--- config.mk ---
export PLATFORM = ihp-sg13g2
export DESIGN_NAME = amo_unit
export DESIGN_NICKNAME = d
export VERILOG_FILES = /design/src/rtl/a_ext_pkg.sv /design/src/rtl/amo_alu.sv /design/src/rtl/amo_unit.sv
export SDC_FILE = /design/constraint.sdc
export NUM_CORES = 1
export LEC_CHECK = 0
export ABC_AREA = 0
export BUFFER_PORTS_ARGS = -buffer_cell sg13g2_buf_4
export CAP_MARGIN = 20
export CORE_MARGIN = 20
export CORE_UTILIZATION = 45
export CTS_CLUSTER_SIZE = 7
export DETAILED_ROUTE_END_ITERATION = 10
export PLACE_DENSITY_LB_ADDON = 0.08
export SLEW_MARGIN = 20
export SYNTH_ARGS = -nofsm -noshare
export SYNTH_HDL_FRONTEND = slang
export SYNTH_SLANG_ARGS = --single-unit
--- constraint.sdc ---
create_clock -name clk -period 3 [get_ports clk]
set_input_delay 0.45 -clock clk [delete_from_list [all_inputs] [get_ports clk]]
set_output_delay 0.45 -clock clk [all_outputs]
set_load 0.05 [all_outputs]
--- src/rtl/a_ext_pkg.sv ---
// -----------------------------------------------------------------------------
// a_ext_pkg
// Shared types for the RV32A atomic-memory-operation engine: the AMO opcode
// encoding, the packed structs that travel between the LSU and the AMO unit,
// and the engine's FSM state encoding.
// Ports: none (package).
// -----------------------------------------------------------------------------
package a_ext_pkg;

   localparam int XLEN = 32;

   typedef enum logic [3:0] {
      NONE = 4'd0,
      LR   = 4'd1,
      SC   = 4'd2,
      SWAP = 4'd3,
      ADD  = 4'd4,
      XOR  = 4'd5,
      AND  = 4'd6,
      OR   = 4'd7,
      MIN  = 4'd8,
      MAX  = 4'd9,
      MINU = 4'd10,
      MAXU = 4'd11
   } type_amo_ops_e;

   typedef enum logic [1:0] {
      IDLE  = 2'd0,
      READ  = 2'd1,
      WRITE = 2'd2,
      DONE  = 2'd3
   } type_amo_states_e;

   typedef struct packed {
      logic [XLEN-1:0] lsu_addr;
      logic [XLEN-1:0] rs2_operand;
      logic [XLEN-1:0] r_data;
   } type_lsu2amo_data_s;

   typedef struct packed {
      logic          is_amo;
      type_amo_ops_e amo_ops;
      logic          ack;
   } type_lsu2amo_ctrl_s;

   typedef struct packed {
      logic [XLEN-1:0] lsu_addr;
      logic [XLEN-1:0] w_data;
      logic [XLEN-1:0] rd_result;
   } type_amo2lsu_data_s;

   typedef struct packed {
      logic rd_req;
      logic wr_req;
      logic done;
   } type_amo2lsu_ctrl_s;

endpackage

--- src/rtl/amo_alu.sv ---
// -----------------------------------------------------------------------------
// amo_alu
// Purely combinational modify stage of the AMO read-modify-write: combines the
// old memory value with the rs2 operand according to the AMO opcode.
// Ports:
//   op_i          AMO opcode (type_amo_ops_e encoding)
//   buf_data_i    old memory value captured during the read phase
//   rs2_i         rs2 operand latched at request time
//   w_data_o      value to be written back to memory
// -----------------------------------------------------------------------------
module amo_alu
   import a_ext_pkg::*;
(
   input  logic [3:0]      op_i,
   input  logic [XLEN-1:0] buf_data_i,
   input  logic [XLEN-1:0] rs2_i,
   output logic [XLEN-1:0] w_data_o
);

   type_amo_ops_e op;

   assign op = type_amo_ops_e'(op_i);

   // Min/max keep the old value on a tie so an equal compare never rewrites
   // memory with a different bit pattern source. Opcodes that carry no modify
   // step (LR, NONE, unused encodings) write the old value back unchanged.
   always_comb begin
      w_data_o = buf_data_i;
      case (op)
         SWAP, SC: w_data_o = rs2_i;
         ADD:      w_data_o = buf_data_i + rs2_i;
         XOR:      w_data_o = buf_data_i ^ rs2_i;
         AND:      w_data_o = buf_data_i & rs2_i;
         OR:       w_data_o = buf_data_i | rs2_i;
         MIN:      w_data_o = ($signed(rs2_i) < $signed(buf_data_i)) ? rs2_i : buf_data_i;
         MAX:      w_data_o = ($signed(rs2_i) > $signed(buf_data_i)) ? rs2_i : buf_data_i;
         MINU:     w_data_o = (rs2_i < buf_data_i) ? rs2_i : buf_data_i;
         MAXU:     w_data_o = (rs2_i > buf_data_i) ? rs2_i : buf_data_i;
         default:  w_data_o = buf_data_i;
      endcase
   end

endmodule

--- src/rtl/amo_unit.sv ---
// -----------------------------------------------------------------------------
// amo_unit
// RV32A atomic-memory-operation engine sitting between the LSU and the data
// memory port. It sequences the read-modify-write of an AMO through LSU-issued
// memory requests, tracks the LR/SC reservation and hands the rd result (old
// memory value, or SC status) back to the LSU with a one-cycle done pulse.
//
// Ports:
//   clk             system clock
//   rst_n           synchronous reset, active HIGH despite the name
//   lsu2amo_data_i  {lsu_addr, rs2_operand, r_data}        (type_lsu2amo_data_s)
//   lsu2amo_ctrl_i  {is_amo, amo_ops[3:0], ack}            (type_lsu2amo_ctrl_s)
//   amo2lsu_data_o  {lsu_addr, w_data, rd_result}          (type_amo2lsu_data_s)
//   amo2lsu_ctrl_o  {rd_req, wr_req, done}                 (type_amo2lsu_ctrl_s)
//
// Build option:
//   AMO_SC_ADDR_CHECK_EN  when defined, an SC only succeeds if its address
//                         matches the reserved address; otherwise a valid
//                         reservation alone is enough.
// -----------------------------------------------------------------------------
module amo_unit
   import a_ext_pkg::*;
(
   input  logic              clk,
   input  logic              rst_n,
   input  logic [3*XLEN-1:0] lsu2amo_data_i,
   input  logic [5:0]        lsu2amo_ctrl_i,
   output logic [3*XLEN-1:0] amo2lsu_data_o,
   output logic [2:0]        amo2lsu_ctrl_o
);

   type_lsu2amo_data_s lsu_data;
   type_lsu2amo_ctrl_s lsu_ctrl;
   type_amo2lsu_data_s out_data;
   type_amo2lsu_ctrl_s out_ctrl;

   type_amo_states_e state_q, state_d;
   type_amo_ops_e    op_q, op_d;
   logic [XLEN-1:0]  addr_q, addr_d;
   logic [XLEN-1:0]  rs2_q, rs2_d;
   logic [XLEN-1:0]  amo_buffer_data_q, amo_buffer_data_d;
   logic             res_valid_q, res_valid_d;
   logic [XLEN-1:0]  res_addr_q, res_addr_d;

   logic             sc_hit;
   logic [XLEN-1:0]  alu_w_data;

   assign lsu_data       = type_lsu2amo_data_s'(lsu2amo_data_i);
   assign lsu_ctrl       = type_lsu2amo_ctrl_s'(lsu2amo_ctrl_i);
   assign amo2lsu_data_o = out_data;
   assign amo2lsu_ctrl_o = out_ctrl;

   amo_alu u_amo_alu (
      .op_i       (op_q),
      .buf_data_i (amo_buffer_data_q),
      .rs2_i      (rs2_q),
      .w_data_o   (alu_w_data)
   );

   // SC success is decided from the incoming request, since that address is
   // exactly what gets latched on the same edge.
   always_comb begin
`ifdef AMO_SC_ADDR_CHECK_EN
      sc_hit = res_valid_q && (lsu_data.lsu_addr == res_addr_q);
`else
      sc_hit = res_valid_q;
`endif
   end

   // Next-state and output logic. The SC status is parked in the buffer
   // register (0 = success, 1 = failure) so that DONE always returns the
   // buffer as rd_result, whatever the opcode was.
   always_comb begin
      state_d           = state_q;
      op_d              = op_q;
      addr_d            = addr_q;
      rs2_d             = rs2_q;
      amo_buffer_data_d = amo_buffer_data_q;
      res_valid_d       = res_valid_q;
      res_addr_d        = res_addr_q;
      out_data          = '0;
      out_ctrl          = '0;

      case (state_q)
         IDLE: begin
            if (lsu_ctrl.is_amo && (lsu_ctrl.amo_ops != NONE)) begin
               op_d   = lsu_ctrl.amo_ops;
               addr_d = lsu_data.lsu_addr;
               rs2_d  = lsu_data.rs2_operand;
               if (lsu_ctrl.amo_ops == SC) begin
                  res_valid_d = 1'b0;
                  if (sc_hit) begin
                     amo_buffer_data_d = '0;
                     state_d           = WRITE;
                  end else begin
                     amo_buffer_data_d = {{(XLEN-1){1'b0}}, 1'b1};
                     state_d           = DONE;
                  end
               end else begin
                  state_d = READ;
               end
            end
         end

         READ: begin
            out_ctrl.rd_req   = 1'b1;
            out_data.lsu_addr = addr_q;
            if (lsu_ctrl.ack) begin
               amo_buffer_data_d = lsu_data.r_data;
               if (op_q == LR) begin
                  res_valid_d = 1'b1;
                  res_addr_d  = addr_q;
                  state_d     = DONE;
               end else begin
                  state_d = WRITE;
               end
            end
         end

         WRITE: begin
            out_ctrl.wr_req   = 1'b1;
            out_data.lsu_addr = addr_q;
            out_data.w_data   = alu_w_data;
            if (lsu_ctrl.ack) begin
               // A completed RMW store to the reserved word kills the
               // reservation; SC already dropped it when it was accepted.
               if ((op_q != SC) && res_valid_q && (res_addr_q == addr_q)) begin
                  res_valid_d = 1'b0;
               end
               state_d = DONE;
            end
         end

         DONE: begin
            out_ctrl.done      = 1'b1;
            out_data.rd_result = amo_buffer_data_q;
            state_d            = IDLE;
         end

         default: state_d = IDLE;
      endcase
   end

   // State and datapath registers; reset is synchronous and active high.
   always_ff @(posedge clk) begin
      if (rst_n) begin
         state_q           <= IDLE;
         op_q              <= NONE;
         addr_q            <= '0;
         rs2_q             <= '0;
         amo_buffer_data_q <= '0;
         res_valid_q       <= 1'b0;
         res_addr_q        <= '0;
      end else begin
         state_q           <= state_d;
         op_q              <= op_d;
         addr_q            <= addr_d;
         rs2_q             <= rs2_d;
         amo_buffer_data_q <= amo_buffer_data_d;
         res_valid_q       <= res_valid_d;
         res_addr_q        <= res_addr_d;
      end
   end

endmodule

# After elaboration in Yosys (flattened, before gate mapping)
# Index checks and enable logic that the tools add are counted.
op_classes:
  n_addsub: 1
  magnitude_cmp: 4
  n_eq_ne: 23
  n_mux: 30
  bitwise_logic: 3
  reduce_logical: 14
ops:
  columns: ["operator", "count"]
  rows:
  - ["two-way mux 32 bit", 10]
  - ["case mux 32 bit (9 select lines)", 1]
  - ["greater-than comparator 32 bit", 2]
  - ["< comparator 32 bit", 2]
  - ["case mux 32 bit (2 select lines)", 1]
  - ["adder 32 bit", 1]
  - ["AND 32 bit", 1]
  - ["== test 32 bit", 1]
  - ["bitwise OR 32 bit", 1]
  - ["XOR 32 bit", 1]
  - ["== test 4 x 3 -> 1 bit (second input constant)", 4]
  - ["== test 4 bit (second input constant)", 4]
  - ["== test 4 x 2 -> 1 bit (second input constant)", 3]
  - ["two-way mux 1 bit", 12]
  - ["!= test 2 bit (second input constant)", 6]
  - ["two-way mux 2 bit", 4]
  - ["case mux 2 bit (4 select lines)", 1]
  - ["AND reduction 7 bit", 1]
  - ["AND reduction 3 bit", 2]
  - ["== test 2 bit (second input constant)", 2]
  - ["== test 4 x 1 -> 1 bit (second input constant)", 1]
  - ["!= test 4 x 2 -> 1 bit (second input constant)", 1]
  - ["AND reduction 4 bit", 1]
  - ["nonzero test 4 bit", 1]
  - ["8 further kinds", 11]
word_totals:
  ff_bits: 135
  input_bits: 104
  output_inout_bits: 99
  word_cells: 82

# Logic depth before layout (Yosys ltp)
# Gate-level depths: netlist (run 1).
depth:
  ltp_word: 6
  ltp_mapped: 15
  mapped_depth_nobuf: 12

# By module
# Synthesis (run 1) repeated with hierarchy kept, for this count alone.
unflattened:
  hier_cells: 1668
  hier_area_um2: 20739.4
modules_own_cells:
  columns: ["mod", "instances", "cells_each", "area_each_um2", "seq_area_each_um2"]
  rows:
  - ["amo_unit", 1, 776, 12145.6, 6613.5]
  - ["amo_alu", 1, 892, 8593.8, 0.0]

# Least setup slack after synthesis (run 1)
# OpenSTA, ideal clock, no wires.
synth_path:
  path_kind: "register to output"
  from: "reg amo_buffer_data_q[25]"
  to: "out amo2lsu_data_o[59]"
  t_arrival_ns: 2.323
  t_required_ns: 2.550
  setup_slack_ns: 0.227
  stages_incl_launch_ff: 16
  n_path_buf: 3
  path_cell_list: "dfrbpq_1 -> buf_16 -> xnor2_1 -> nand3_1 -> buf_4 -> nor2_2 -> nand4_1 -> nor3_1 -> a221oi_1 -> a221oi_1 -> mux2_2 -> buf_8 -> or4_1 -> nand4_1 -> a21oi_1 -> nor3_1"
synth_between:
  elab_chain_len: 4
  word_cells_on_any_way: 11
  classes_between: "add/sub: 1; order compare: 4; mux: 6"
synth_rtl:
  columns: ["element", "line_no", "source"]
  rows:
  - ["from (decl)", "amo_unit.sv:41", "logic [XLEN-1:0] amo_buffer_data_q, amo_buffer_data_d;"]
  - ["from (signal assigned)", "amo_unit.sv:159", "amo_buffer_data_q <= amo_buffer_data_d;"]
  - ["greater-than comparator 32 bit (tied with other cells)", "amo_alu.sv:38", "MAXU: w_data_o = (rs2_i > buf_data_i) ? rs2_i : buf_data_i;"]
  - ["two-way mux 32 bit, on equally long branches", null, null]
  - ["case mux 32 bit (9 select lines) (*)", "amo_alu.sv:29", "case (op)"]
  - ["two-way mux 32 bit (*)", "amo_unit.sv:84", "case (state_q)"]
  - ["to (decl)", "amo_unit.sv:28", "output logic [3*XLEN-1:0] amo2lsu_data_o,"]
# Mark *: on every way between the ends. The rest lies on a longest branch, timed or not.

# Final worst setup path (run 1)
layout_path:
  from: "reg rs2_q[2]"
  to: "out amo2lsu_data_o[62]"
layout_between:
  elab_chain_len: 4
  word_cells_on_any_way: 11
  classes_between: "add/sub: 1; order compare: 4; mux: 6"
layout_rtl:
  columns: ["element", "line_no", "source"]
  rows:
  - ["from (decl)", "amo_unit.sv:40", "logic [XLEN-1:0] rs2_q, rs2_d;"]
  - ["from (signal assigned)", "amo_unit.sv:158", "rs2_q <= rs2_d;"]
  - ["greater-than comparator 32 bit (tied with other cells)", "amo_alu.sv:38", null]
  - ["two-way mux 32 bit, on equally long branches", null, null]
  - ["case mux 32 bit (9 select lines) (*)", "amo_alu.sv:29", null]
  - ["two-way mux 32 bit (*)", "amo_unit.sv:84", null]
# Marked as above.

==> flow_results.xml, run 1 <==
<?xml version="1.0" encoding="UTF-8"?>
<metrics>
  <group name="sta">
    <metric name="layout_setup_ws" unit="ns">-0.108</metric>
    <metric name="finalCritPeriodShare" unit="">1.04</metric>
    <metric name="final-max-slew-violation-count" unit="">0</metric>
    <metric name="setup_violations" unit="">24</metric>
    <metric name="fanout_violations" unit="">1</metric>
    <metric name="grt_setup_unrepaired" unit="">yes</metric>
    <metric name="timing.fmax" unit="MHz">322</metric>
    <metric name="final-hold-violation-count" unit="">0</metric>
    <metric name="finClkSkew" unit="ns">0.0206</metric>
    <metric name="tightestPinTransition" unit="ns">0.491</metric>
    <metric name="worst_hold_slack" unit="ns">0.238</metric>
    <metric name="remaining_max_slew_budget_at_the_tightest_pin" unit="">0.804</metric>
    <metric name="finalWorstPathRequiredPeriod" unit="ns">3.11</metric>
  </group>
  <group name="setup_path">
    <metric name="crit_path_max_fanout" unit="">4</metric>
    <metric name="cp_data_required_time" unit="ns">2.55</metric>
    <metric name="endpoint_kind" unit="">primary output</metric>
    <metric name="worst_setup_path_start_kind" unit="">flop</metric>
    <metric name="worst-endpoint-arrival" unit="ns">2.66</metric>
    <metric name="timing_worst_setup_path_type" unit="">flop to primary output</metric>
  </group>
  <group name="final_layout">
    <metric name="drive_above_1_share" unit="">0.180</metric>
    <metric name="finish.instance_area" unit="µm²">26800</metric>
    <metric name="final_net_count" unit="">2208</metric>
    <metric name="area_delta_synth_final" unit="%">33.5</metric>
    <metric name="antenna_cells" unit="">0</metric>
    <metric name="filler_cell_count" unit="">2486</metric>
  </group>
  <group name="synth">
    <metric name="commonest_cells_post_synth" unit="">nand2_1 (321), a21oi_1 (216), dfrbpq_1 (135)</metric>
    <metric name="number_of_instances_in_the_synthesized_netlist" unit="">1578</metric>
    <metric name="leading_area_contributor_after_synthesis" unit="">dfrbpq_1</metric>
    <metric name="synth_seq_cells" unit="">135</metric>
    <metric name="synth.yosys.warnings" unit="">1</metric>
    <metric name="seq_area_frac_synth" unit="">0.329</metric>
    <metric name="post-synth-top-area-fraction" unit="">0.329</metric>
    <metric name="mean_cell_area_of_the_mapped_netlist" unit="µm²">12.7</metric>
    <metric name="synth_top_cells_by_area" unit="">dfrbpq_1 (33%), nand2_1 (12%), a21oi_1 (9.8%)</metric>
    <metric name="flip_flop_cell_with_the_highest_count_after_synthesis" unit="">dfrbpq_1</metric>
    <metric name="synthMostInstantiatedCell" unit="">nand2_1</metric>
    <metric name="netlist_area" unit="µm²">20100</metric>
    <metric name="synth_cell_type_count" unit="">37</metric>
  </group>
  <group name="route">
    <metric name="detail_route.wirelength" unit="µm">55700</metric>
    <metric name="avgRoutedWirePerCell" unit="µm">26.4</metric>
    <metric name="dr_total_vias" unit="">12543</metric>
    <metric name="router_iterations_before_antenna_repair" unit="">5</metric>
    <metric name="drtAntennaViolNets" unit="">0</metric>
    <metric name="drc" unit="">0</metric>
    <metric name="avgViaCountPerCell" unit="">5.95</metric>
    <metric name="detail_route.iter0.violations" unit="">788</metric>
  </group>
  <group name="pwr">
    <metric name="power.static_leakage" unit="nW">1210</metric>
    <metric name="internal_power" unit="W">0.00453</metric>
    <metric name="power.clock.fraction" unit="">0.391</metric>
    <metric name="power_density" unit="nW/µm²">219</metric>
    <metric name="design_power_total" unit="W">0.00588</metric>
    <metric name="switchingPower" unit="W">0.00135</metric>
    <metric name="power.combinational.fraction" unit="">0.164</metric>
    <metric name="pwr-share-seq" unit="">0.445</metric>
    <metric name="vdd_ir_drop_max" unit="mV">10.2</metric>
    <metric name="power.share.switching" unit="">0.230</metric>
  </group>
  <group name="global_routing">
    <metric name="global_route_wire_length_before_repair" unit="µm">84600</metric>
    <metric name="number_of_global_route_vias_before_repair" unit="">12304</metric>
    <metric name="grt_antenna_before_repair" unit="">0</metric>
    <metric name="gr-usage-all-layers" unit="">0.115</metric>
    <metric name="grt_overflow" unit="">0</metric>
    <metric name="grt_start_max_net_pins" unit="">17</metric>
  </group>
  <group name="run_status">
    <metric name="violations" unit="">max-fanout violations, negative setup slack</metric>
    <metric name="run_status" unit="">finished, violations left</metric>
  </group>
  <group name="place">
    <metric name="dpl_worst_slack" unit="ns">0.0794</metric>
    <metric name="routabilityCongestion" unit="">0.546</metric>
    <metric name="hpwl" unit="µm">43200</metric>
    <metric name="place.port_buffers" unit="">202</metric>
    <metric name="placement.cell_area" unit="µm²">23700</metric>
  </group>
  <group name="flow_run">
    <metric name="timing.max_cap.violations" unit="">0</metric>
  </group>
  <group name="clock_network">
    <metric name="clock_buffers_created_by_tritoncts" unit="">49</metric>
    <metric name="cts_tree" unit="">built</metric>
    <metric name="clk_pin_slew_worst_paths" unit="ns">0.03</metric>
    <metric name="htree_num_levels" unit="">5</metric>
    <metric name="clkLatencyLatePin" unit="ns">0.38</metric>
    <metric name="largest_buffer_count_on_any_clock_path" unit="">3</metric>
    <metric name="clock-sinks" unit="">135</metric>
    <metric name="clk_root_buffer_cell" unit="">buf_8</metric>
  </group>
  <group name="hold_path">
    <metric name="min_path_type" unit="">input pin to flop</metric>
  </group>
  <group name="floorplan">
    <metric name="pin_count" unit="">203</metric>
    <metric name="die_boundary_height" unit="µm">251</metric>
    <metric name="std_cell_rows" unit="">55</metric>
    <metric name="tapcell.inserted" unit="">0</metric>
    <metric name="coreArea" unit="µm²">43800</metric>
    <metric name="die-width" unit="µm">251</metric>
    <metric name="die-area" unit="µm²">63100</metric>
    <metric name="initial_core_util" unit="">0.458</metric>
  </group>
</metrics>
[timing repair]
action,CTS,global route
setup buffers,97,23
setup endpoints to repair,32,32
hold buffers,0,0
gates resized for setup,92,44
pin swaps,61,29
[layout make-up]
type,instances,area (µm²),area share
Timing Repair Buffer,500,5560,0.207
Tie cell,135,980,0.0365
Clock inverter,7,38.1,0.00142
Multi-Input combinational cell,1242,11800,0.442
Sequential cell,135,6670,0.249
Clock buffer,49,1500,0.0561
Inverter,41,225,0.00839
[per-stage QoR]
stage,cells,setup TNS [ns],util
finish,2109,-1.10,0.612
global route,2109,-7.83,0.612
CTS,2087,-0.0468,0.602
detailed placement,1934,0,0.540
global placement,1934,0,0.540
floorplan,1712,0,-
[path summary, 6_finish.rpt]
path	startpoint	to	slack (ns)	cells past startpoint
worst min-delay path	lsu2amo_data_i[39]	rs2_q[7]$_SDFFE_PP0P_	0.24	3
worst max-delay path	rs2_q[2]$_SDFFE_PP0P_	amo2lsu_data_o[62]	-0.11	14
worst min register to register	res_addr_q[23]$_SDFFE_PP0P_	res_addr_q[23]$_SDFFE_PP0P_	0.30	2
worst max register to register	op_q[3]$_SDFFE_PP0P_	res_addr_q[4]$_SDFFE_PP0P_	1.08	10
[routing by layer]
metal   part of all wire  vias to the layer above  wire length, µm  track usage
Metal2              0.52                     5708            28800        0.293
Metal3              0.43                      485            23700        0.175
Metal4             0.058                        4             3220      0.00410
Metal1                 -                     6346                -            -
Metal5           0.00032                        -               18            0
[critical path: stages (launching register included)]
cell and delay (ns):
dfrbpq_2 0.20, xnor2_1 0.18, buf_1 0.12, nand4_1 0.09
nand4_1 0.08, a22oi_1 0.13, o21ai_1 0.14, a221oi_1 0.11
a221oi_1 0.22, mux2_2 0.24, a21oi_2 0.14, mux2_1 0.14
a21oi_1 0.08, o21ai_1 0.21, buf_4 0.20
[registers in the layout, summed over array words and instances, names as in the netlist]
name               count
addr_q                32
amo_buffer_data_q     32
op_q                   4
res_addr_q            32
res_valid_q            1
rs2_q                 32
state_q                2
[cells by family after synthesis]
logic type      Yosys count  synth area share
other cells               1          0.000361
flops                   135             0.329
xor+xnor                 81            0.0585
compound gates          418             0.206
buf+inv                 200            0.0917
mux                      16            0.0146
simple gates            727             0.300
[placed cells by master (no fill, tap or decap), types with 4 or more instances in the layout]
master,netlist,routed
nor2_1,97,89
or2_1,13,12
and2_1,93,92
a21o_1,26,26
nand2_1,321,318
a21oi_1,216,200
buf_4,20,186
and4_1,4,4
inv_1,41,47
o21ai_1,106,106
nor2_2,3,11
nor2b_1,25,25
a22oi_1,38,38
dfrbpq_2,0,32
nor4_2,2,6
a221oi_1,27,27
mux2_1,14,14
buf_1,95,259
nor4_1,17,13
xor2_1,51,51
buf_16,3,16
nand2b_1,30,29
tiehi,1,135
buf_2,32,22
xnor2_1,30,30
nor3_2,2,8
buf_8,9,66
nand3_1,59,59
nor3_1,31,25
and3_1,4,4
nand4_1,17,17
dfrbpq_1,135,103
a21oi_2,5,21
[power groups by stage]
stage / sequential (W) / combinational [W] / clock, W
after floorplan: 0.00259 / 0.000603 / 0
after global routing: 0.00262 / 0.00105 / 0.00244
after detailed placement: 0.00263 / 0.000851 / 0
final: 0.00261 / 0.000964 / 0.00230
after CTS: 0.00261 / 0.000926 / 0.00233
after global placement: 0.00262 / 0.000843 / 0
No activity file was read; power rests on OpenSTA's default activity.
==> inputs of run 2 (changes only) <==
--- a/config.mk
+++ b/config.mk
@@ -12,6 +12,7 @@
 export CORE_UTILIZATION = 45
 export CTS_CLUSTER_SIZE = 7
 export DETAILED_ROUTE_END_ITERATION = 10
+export MAX_ROUTING_LAYER = Metal4
 export PLACE_DENSITY_LB_ADDON = 0.08
 export SLEW_MARGIN = 20
 export SYNTH_ARGS = -nofsm -noshare
==> run 2 against run 1 <==
  * The run still ends with max-fanout violations, negative setup slack unresolved
  * Total power hardly changed
  * Register-to-register slack hardly changed
  * Flip-flop and latch count did not move
  * Count of clock-buffer cells in the layout unchanged
  * Sequential share of layout area stayed put
==> flow_results.xml, run 2 (synthesized netlist as in run 1, its figures left out) <==
<?xml version="1.0" encoding="UTF-8"?>
<metrics>
  <group name="final_layout">
    <metric name="final_net_count" unit="">2208</metric>
    <metric name="final_cell_mix" unit="">nand2_1 (318), buf_1 (259), a21oi_1 (200)</metric>
    <metric name="mostFrequentLayoutCell" unit="">nand2_1</metric>
    <metric name="antenna_cells" unit="">0</metric>
    <metric name="drive_above_1_share" unit="">0.180</metric>
    <metric name="area_delta_synth_final" unit="%">33.5</metric>
    <metric name="final_cell_count_no_fill" unit="">2109</metric>
    <metric name="finish.instance_area" unit="µm²">26800</metric>
  </group>
  <group name="pwr">
    <metric name="design_power_total" unit="W">0.00588</metric>
    <metric name="power.static_leakage" unit="nW">1210</metric>
    <metric name="vdd_ir_drop_max" unit="mV">10.1</metric>
    <metric name="switchingPower" unit="W">0.00135</metric>
    <metric name="power.share.switching" unit="">0.230</metric>
    <metric name="power.combinational.fraction" unit="">0.164</metric>
    <metric name="pwr-share-seq" unit="">0.444</metric>
    <metric name="internal_power" unit="W">0.00453</metric>
    <metric name="power.clock.fraction" unit="">0.392</metric>
    <metric name="power_density" unit="nW/µm²">219</metric>
  </group>
  <group name="sta">
    <metric name="fanout_violations" unit="">1</metric>
    <metric name="worst_hold_slack" unit="ns">0.235</metric>
    <metric name="final-hold-violation-count" unit="">0</metric>
    <metric name="layout_setup_ws" unit="ns">-0.0902</metric>
    <metric name="finClkSkew" unit="ns">0.0248</metric>
    <metric name="setup_violations" unit="">23</metric>
    <metric name="timing.fmax" unit="MHz">324</metric>
    <metric name="finalWorstPathRequiredPeriod" unit="ns">3.09</metric>
    <metric name="final-max-slew-violation-count" unit="">0</metric>
    <metric name="remaining_max_slew_budget_at_the_tightest_pin" unit="">0.800</metric>
    <metric name="finalCritPeriodShare" unit="">1.03</metric>
    <metric name="grt_setup_unrepaired" unit="">yes</metric>
    <metric name="tightestPinTransition" unit="ns">0.502</metric>
  </group>
  <group name="clock_network">
    <metric name="largest_buffer_count_on_any_clock_path" unit="">3</metric>
    <metric name="clock-sinks" unit="">135</metric>
    <metric name="cts_tree" unit="">built</metric>
    <metric name="htree_num_levels" unit="">5</metric>
    <metric name="clock_buffers_created_by_tritoncts" unit="">49</metric>
    <metric name="clk_root_buffer_cell" unit="">buf_8</metric>
    <metric name="clk_pin_slew_worst_paths" unit="ns">0.03</metric>
    <metric name="clkLatencyLatePin" unit="ns">0.38</metric>
    <metric name="cts_hold_buffers" unit="">0</metric>
  </group>
  <group name="flow_run">
    <metric name="timing.max_cap.violations" unit="">0</metric>
  </group>
  <group name="hold_path">
    <metric name="holdCritStartpoint" unit="">lsu2amo_data_i[39]</metric>
    <metric name="min_path_type" unit="">input pin to flop</metric>
  </group>
  <group name="place">
    <metric name="hpwl" unit="µm">43200</metric>
    <metric name="place_inst" unit="">1934</metric>
    <metric name="placement.cell_area" unit="µm²">23700</metric>
    <metric name="dpl_worst_slack" unit="ns">0.0794</metric>
    <metric name="routabilityCongestion" unit="">0.680</metric>
    <metric name="place.port_buffers" unit="">202</metric>
  </group>
  <group name="global_routing">
    <metric name="grt_overflow" unit="">0</metric>
    <metric name="gr-usage-all-layers" unit="">0.159</metric>
    <metric name="grt_antenna_before_repair" unit="">0</metric>
    <metric name="number_of_global_route_vias_before_repair" unit="">12366</metric>
    <metric name="global_route_wire_length_before_repair" unit="µm">84800</metric>
    <metric name="grt_start_max_net_pins" unit="">17</metric>
  </group>
  <group name="setup_path">
    <metric name="worstReg2RegStart" unit="">op_q[3]$_SDFFE_PP0P_</metric>
    <metric name="cp_data_required_time" unit="ns">2.55</metric>
    <metric name="timing_worst_setup_path_type" unit="">flop to primary output</metric>
    <metric name="critPathLaunch" unit="">rs2_q[2]$_SDFFE_PP0P_</metric>
    <metric name="crit_path_max_fanout" unit="">4</metric>
    <metric name="endpoint_kind" unit="">primary output</metric>
    <metric name="worst-endpoint-arrival" unit="ns">2.64</metric>
    <metric name="worst_setup_path_start_kind" unit="">flop</metric>
  </group>
  <group name="floorplan">
    <metric name="die-width" unit="µm">251</metric>
    <metric name="die-area" unit="µm²">63100</metric>
    <metric name="tapcell.inserted" unit="">0</metric>
    <metric name="coreArea" unit="µm²">43800</metric>
    <metric name="initial_core_util" unit="">0.458</metric>
    <metric name="die_boundary_height" unit="µm">251</metric>
    <metric name="std_cell_rows" unit="">55</metric>
    <metric name="pin_count" unit="">203</metric>
  </group>
  <group name="route">
    <metric name="detail_route.iter0.violations" unit="">730</metric>
    <metric name="router_iterations_before_antenna_repair" unit="">5</metric>
    <metric name="avgViaCountPerCell" unit="">5.97</metric>
    <metric name="detail_route.wirelength" unit="µm">55600</metric>
    <metric name="avgRoutedWirePerCell" unit="µm">26.3</metric>
    <metric name="drc" unit="">0</metric>
    <metric name="drtAntennaViolNets" unit="">0</metric>
    <metric name="dr_total_vias" unit="">12588</metric>
  </group>
  <group name="run_status">
    <metric name="violations" unit="">max-fanout violations, negative setup slack</metric>
    <metric name="run_status" unit="">finished, violations left</metric>
  </group>
</metrics>
-- run 2: area by class of cell --
class,count,area (µm²)
multi-input cells,1242,11800
clock buffers,49,1500
fillers,2486,17000
flip-flops and latches,135,6670
clock inverters,7,38.1
tie cells,135,980
repair buffers,500,5560
inverters,41,225
-- run 2: power groups by stage --
stage          registers [W]  logic, W  clock network [W]
6_report             0.00261  0.000962            0.00231
5_1_grt              0.00262   0.00105            0.00244
4_1_cts              0.00261  0.000926            0.00233
3_5_place_dp         0.00263  0.000851                  0
3_3_place_gp         0.00262  0.000843                  0
2_1_floorplan        0.00259  0.000603                  0
-- run 2: timing repair --
item / 4_1_cts / 5_1_grt
setup buffers: 97 / 23
resized for setup: 92 / 44
setup endpoints to repair: 32 / 32
pin swaps: 61 / 28
-- run 2: worst max-delay path, cell delays in order (launching register included) --
cell and delay (ns):
dfrbpq_2 0.20, xnor2_1 0.18, buf_1 0.12, nand4_1 0.09, nand4_1 0.08, a22oi_1 0.13
o21ai_1 0.13, nand3_1 0.11, a221oi_1 0.23, mux2_2 0.24, a21oi_2 0.13, buf_8 0.12
mux2_1 0.15, a221oi_1 0.15, nor2_1 0.09, buf_8 0.11
-- run 2: metal layers --
layer	vias up	GRT usage	wire (µm)
Metal1	6344	-	-
Metal2	5724	0.293	28700
Metal3	520	0.175	23600
Metal4	0	0.00410	3210
Metal5	-	-	0
-- run 2: per-stage QoR --
step	setup TNS (ns)	utilization
floorplan	0	-
CTS	-0.0468	0.602
finish	-0.981	0.612
global route	-7.83	0.612
global placement	0	0.540
detailed placement	0	0.540
-- run 2: final timing paths --
check | to | slack, ns | depth (start not counted)
setup reg to reg | res_addr_q[4]$_SDFFE_PP0P_ | 1.08 | 10
hold reg to reg | res_addr_q[9]$_SDFFE_PP0P_ | 0.30 | 2
setup / recovery | amo2lsu_data_o[41] | -0.09 | 15
hold / removal | rs2_q[7]$_SDFFE_PP0P_ | 0.23 | 3
==> inputs of run 3 (changes only) <==
==> constraint.sdc (replaced) <==
create_clock -name clk -period 3.9 [get_ports clk]
set_input_delay 0.585 -clock clk [delete_from_list [all_inputs] [get_ports clk]]
set_output_delay 0.585 -clock clk [all_outputs]
set_load 0.05 [all_outputs]
==> run 3 against run 2 <==
  * Clock skew down 0.0045 ns
  * Clock power down 24%
  * Final cell count down 6.3%
  * The flow finishes with violations (max-fanout violations)
  * Highest routed layer unchanged
  * Routed wire length down 4.3%
  * Total power down 25%
  * Core utilization down 3.9 points
  * Setup slack better by 0.36 ns
  * Hold slack better by 0.070 ns
  * Sequential power down 23%
==> flow_results.xml, run 3 (synthesized netlist as in run 1, its figures left out) <==
<?xml version="1.0" encoding="UTF-8"?>
<metrics>
  <group name="run_status">
    <metric name="run_status" unit="">finished, violations left</metric>
    <metric name="violations" unit="">max-fanout violations</metric>
  </group>
  <group name="floorplan">
    <metric name="tapcell.inserted" unit="">0</metric>
    <metric name="pin_count" unit="">203</metric>
    <metric name="die_boundary_height" unit="µm">251</metric>
    <metric name="std_cell_rows" unit="">55</metric>
    <metric name="die-area" unit="µm²">63100</metric>
    <metric name="die-width" unit="µm">251</metric>
    <metric name="coreArea" unit="µm²">43800</metric>
    <metric name="initial_core_util" unit="">0.458</metric>
  </group>
  <group name="route">
    <metric name="detail_route.iter0.violations" unit="">714</metric>
    <metric name="avgViaCountPerCell" unit="">6.00</metric>
    <metric name="drc" unit="">0</metric>
    <metric name="drtAntennaViolNets" unit="">0</metric>
    <metric name="avgRoutedWirePerCell" unit="µm">26.9</metric>
    <metric name="router_iterations_before_antenna_repair" unit="">5</metric>
    <metric name="dr_total_vias" unit="">11855</metric>
    <metric name="detail_route.wirelength" unit="µm">53100</metric>
  </group>
  <group name="final_layout">
    <metric name="drive_above_1_share" unit="">0.138</metric>
    <metric name="area_delta_synth_final" unit="%">25.1</metric>
    <metric name="final_cell_count_no_fill" unit="">1976</metric>
    <metric name="final_net_count" unit="">2075</metric>
    <metric name="finish.utilization" unit="">0.574</metric>
    <metric name="final_cell_mix" unit="">nand2_1 (321), a21oi_1 (216), buf_4 (203)</metric>
    <metric name="antenna_cells" unit="">0</metric>
    <metric name="mostFrequentLayoutCell" unit="">nand2_1</metric>
  </group>
  <group name="setup_path">
    <metric name="worst-endpoint-arrival" unit="ns">3.05</metric>
    <metric name="r2r-end" unit="">res_valid_q$_SDFFE_PP0P_</metric>
    <metric name="timing_worst_setup_path_type" unit="">flop to primary output</metric>
    <metric name="endpoint_kind" unit="">primary output</metric>
    <metric name="critPathLaunch" unit="">rs2_q[3]$_SDFFE_PP0P_</metric>
    <metric name="crit_path_max_fanout" unit="">8</metric>
    <metric name="r2r_cells" unit="">10</metric>
    <metric name="cp_data_required_time" unit="ns">3.31</metric>
    <metric name="cp-endpoint" unit="">amo2lsu_data_o[49]</metric>
    <metric name="worst_setup_path_start_kind" unit="">flop</metric>
    <metric name="regToRegSetupSlack" unit="ns">1.99</metric>
    <metric name="worstReg2RegStart" unit="">op_q[0]$_SDFFE_PP0P_</metric>
  </group>
  <group name="place">
    <metric name="place.port_buffers" unit="">202</metric>
    <metric name="routabilityCongestion" unit="">0.697</metric>
    <metric name="place_inst" unit="">1911</metric>
    <metric name="hpwl" unit="µm">42900</metric>
  </group>
  <group name="sta">
    <metric name="setup_violations" unit="">0</metric>
    <metric name="final-hold-violation-count" unit="">0</metric>
    <metric name="remaining_max_slew_budget_at_the_tightest_pin" unit="">0.773</metric>
    <metric name="timing.fmax" unit="MHz">275</metric>
    <metric name="finalCritPeriodShare" unit="">0.932</metric>
    <metric name="fanout_violations" unit="">1</metric>
    <metric name="finalWorstPathRequiredPeriod" unit="ns">3.63</metric>
    <metric name="finClkSkew" unit="ns">0.0203</metric>
    <metric name="tightestPinTransition" unit="ns">0.569</metric>
    <metric name="timing.setup.tns" unit="ns">0</metric>
    <metric name="grt_setup_unrepaired" unit="">no</metric>
    <metric name="final-max-slew-violation-count" unit="">0</metric>
  </group>
  <group name="global_routing">
    <metric name="gr-usage-all-layers" unit="">0.154</metric>
    <metric name="grt_antenna_before_repair" unit="">0</metric>
    <metric name="grt_busiest_layer" unit="">Metal2</metric>
    <metric name="grt_overflow" unit="">0</metric>
    <metric name="metal3_track_demand_over_resource_in_global_routing" unit="">0.173</metric>
    <metric name="grt_start_max_net_pins" unit="">17</metric>
    <metric name="global_route_wire_length_before_repair" unit="µm">81500</metric>
    <metric name="grt.metal4_usage" unit="">0.00486</metric>
    <metric name="global_route.usage.metal2" unit="">0.279</metric>
    <metric name="number_of_global_route_vias_before_repair" unit="">11894</metric>
  </group>
  <group name="clock_network">
    <metric name="cts_hold_buffers" unit="">0</metric>
    <metric name="clkLatencyLatePin" unit="ns">0.38</metric>
    <metric name="cts_tree" unit="">built</metric>
    <metric name="clk_root_buffer_cell" unit="">buf_8</metric>
    <metric name="htree_num_levels" unit="">5</metric>
    <metric name="clk_pin_slew_worst_paths" unit="ns">0.03</metric>
    <metric name="clock_buffers_created_by_tritoncts" unit="">49</metric>
    <metric name="largest_buffer_count_on_any_clock_path" unit="">3</metric>
    <metric name="clock-sinks" unit="">135</metric>
  </group>
  <group name="pwr">
    <metric name="power_density" unit="nW/µm²">176</metric>
    <metric name="power.static_leakage" unit="nW">1290</metric>
    <metric name="vdd_ir_drop_max" unit="mV">6.00</metric>
  </group>
  <group name="flow_run">
    <metric name="timing.max_cap.violations" unit="">0</metric>
  </group>
  <group name="hold_path">
    <metric name="min_path_type" unit="">flop to flop</metric>
  </group>
</metrics>
## run 3: cell count changes in the layout (fill, tap and decap cells not counted), sizes merged
| cell | change |
|---|---|
| buf | -133 |
## run 3: how the worst min path moves through the flow
stage / start / to / depth (start not counted)
floorplan: res_addr_q[0]$_SDFFE_PP0P_ / res_addr_q[0]$_SDFFE_PP0P_ / 2
global placement: rs2_q[10]$_SDFFE_PP0P_ / rs2_q[10]$_SDFFE_PP0P_ / 2
detailed placement: res_addr_q[16]$_SDFFE_PP0P_ / res_addr_q[16]$_SDFFE_PP0P_ / 2
CTS: res_addr_q[16]$_SDFFE_PP0P_ / res_addr_q[16]$_SDFFE_PP0P_ / 2
global route: lsu2amo_data_i[41] / rs2_q[9]$_SDFFE_PP0P_ / 3
finish: res_addr_q[0]$_SDFFE_PP0P_ / res_addr_q[0]$_SDFFE_PP0P_ / 2
## run 3: power by group
| group | switching, W | internal (W) |
|---|---|---|
| clock network | 0.000532 | 0.00122 |
| registers | 0.0000518 | 0.00196 |
| logic | 0.000410 | 0.000251 |
| total | 0.000993 | 0.00343 |
## run 3: layout make-up
class                      count  area (µm²)
clock buffer                  49        1500
clock inverter                 7        38.1
fill                        2582       18700
inverter                      41         223
multi-input combinational   1242       11600
sequential                   135        6610
tie                          135         980
timing repair buffer         367        4140
## run 3: stage by stage
stage | cell area, µm² | hold WS, ns | total power (W) | worst slack, ns
2_1_floorplan | 21100 | 0.286 | 0.00245 | 0.992
6_report | 25100 | 0.305 | 0.00442 | 0.267
4_1_cts | 25000 | 0.306 | 0.00443 | 0.174
3_3_place_gp | 23500 | 0.286 | 0.00266 | 0.660
5_1_grt | 25100 | 0.300 | 0.00459 | 0.00994
3_5_place_dp | 23500 | 0.299 | 0.00267 | 0.593
## run 3: what timing repair did
item	in CTS	in global routing
setup buffers	0	9
resized for setup	0	4
setup endpoints to repair	0	15
hold endpoints to repair	0	0
## run 3: layer usage
layer   share of wire  routed length, µm
Metal5              0                  0
Metal4          0.052               2740
Metal3           0.43              22900
Metal2           0.52              27500
## run 3: critical path, cell delays in order (launching register included)
cell and delay, ns:
dfrbpq_1 0.23, buf_1 0.15, xnor2_1 0.20, nand4_1 0.15, nand4_1 0.09, a22oi_1 0.12, o21ai_1 0.15, nand3_1 0.11
a221oi_1 0.24, mux2_2 0.26, buf_1 0.15, nor2_2 0.17, buf_4 0.18, a21o_1 0.09, a21oi_1 0.06, a21oi_1 0.13
buf_4 0.16
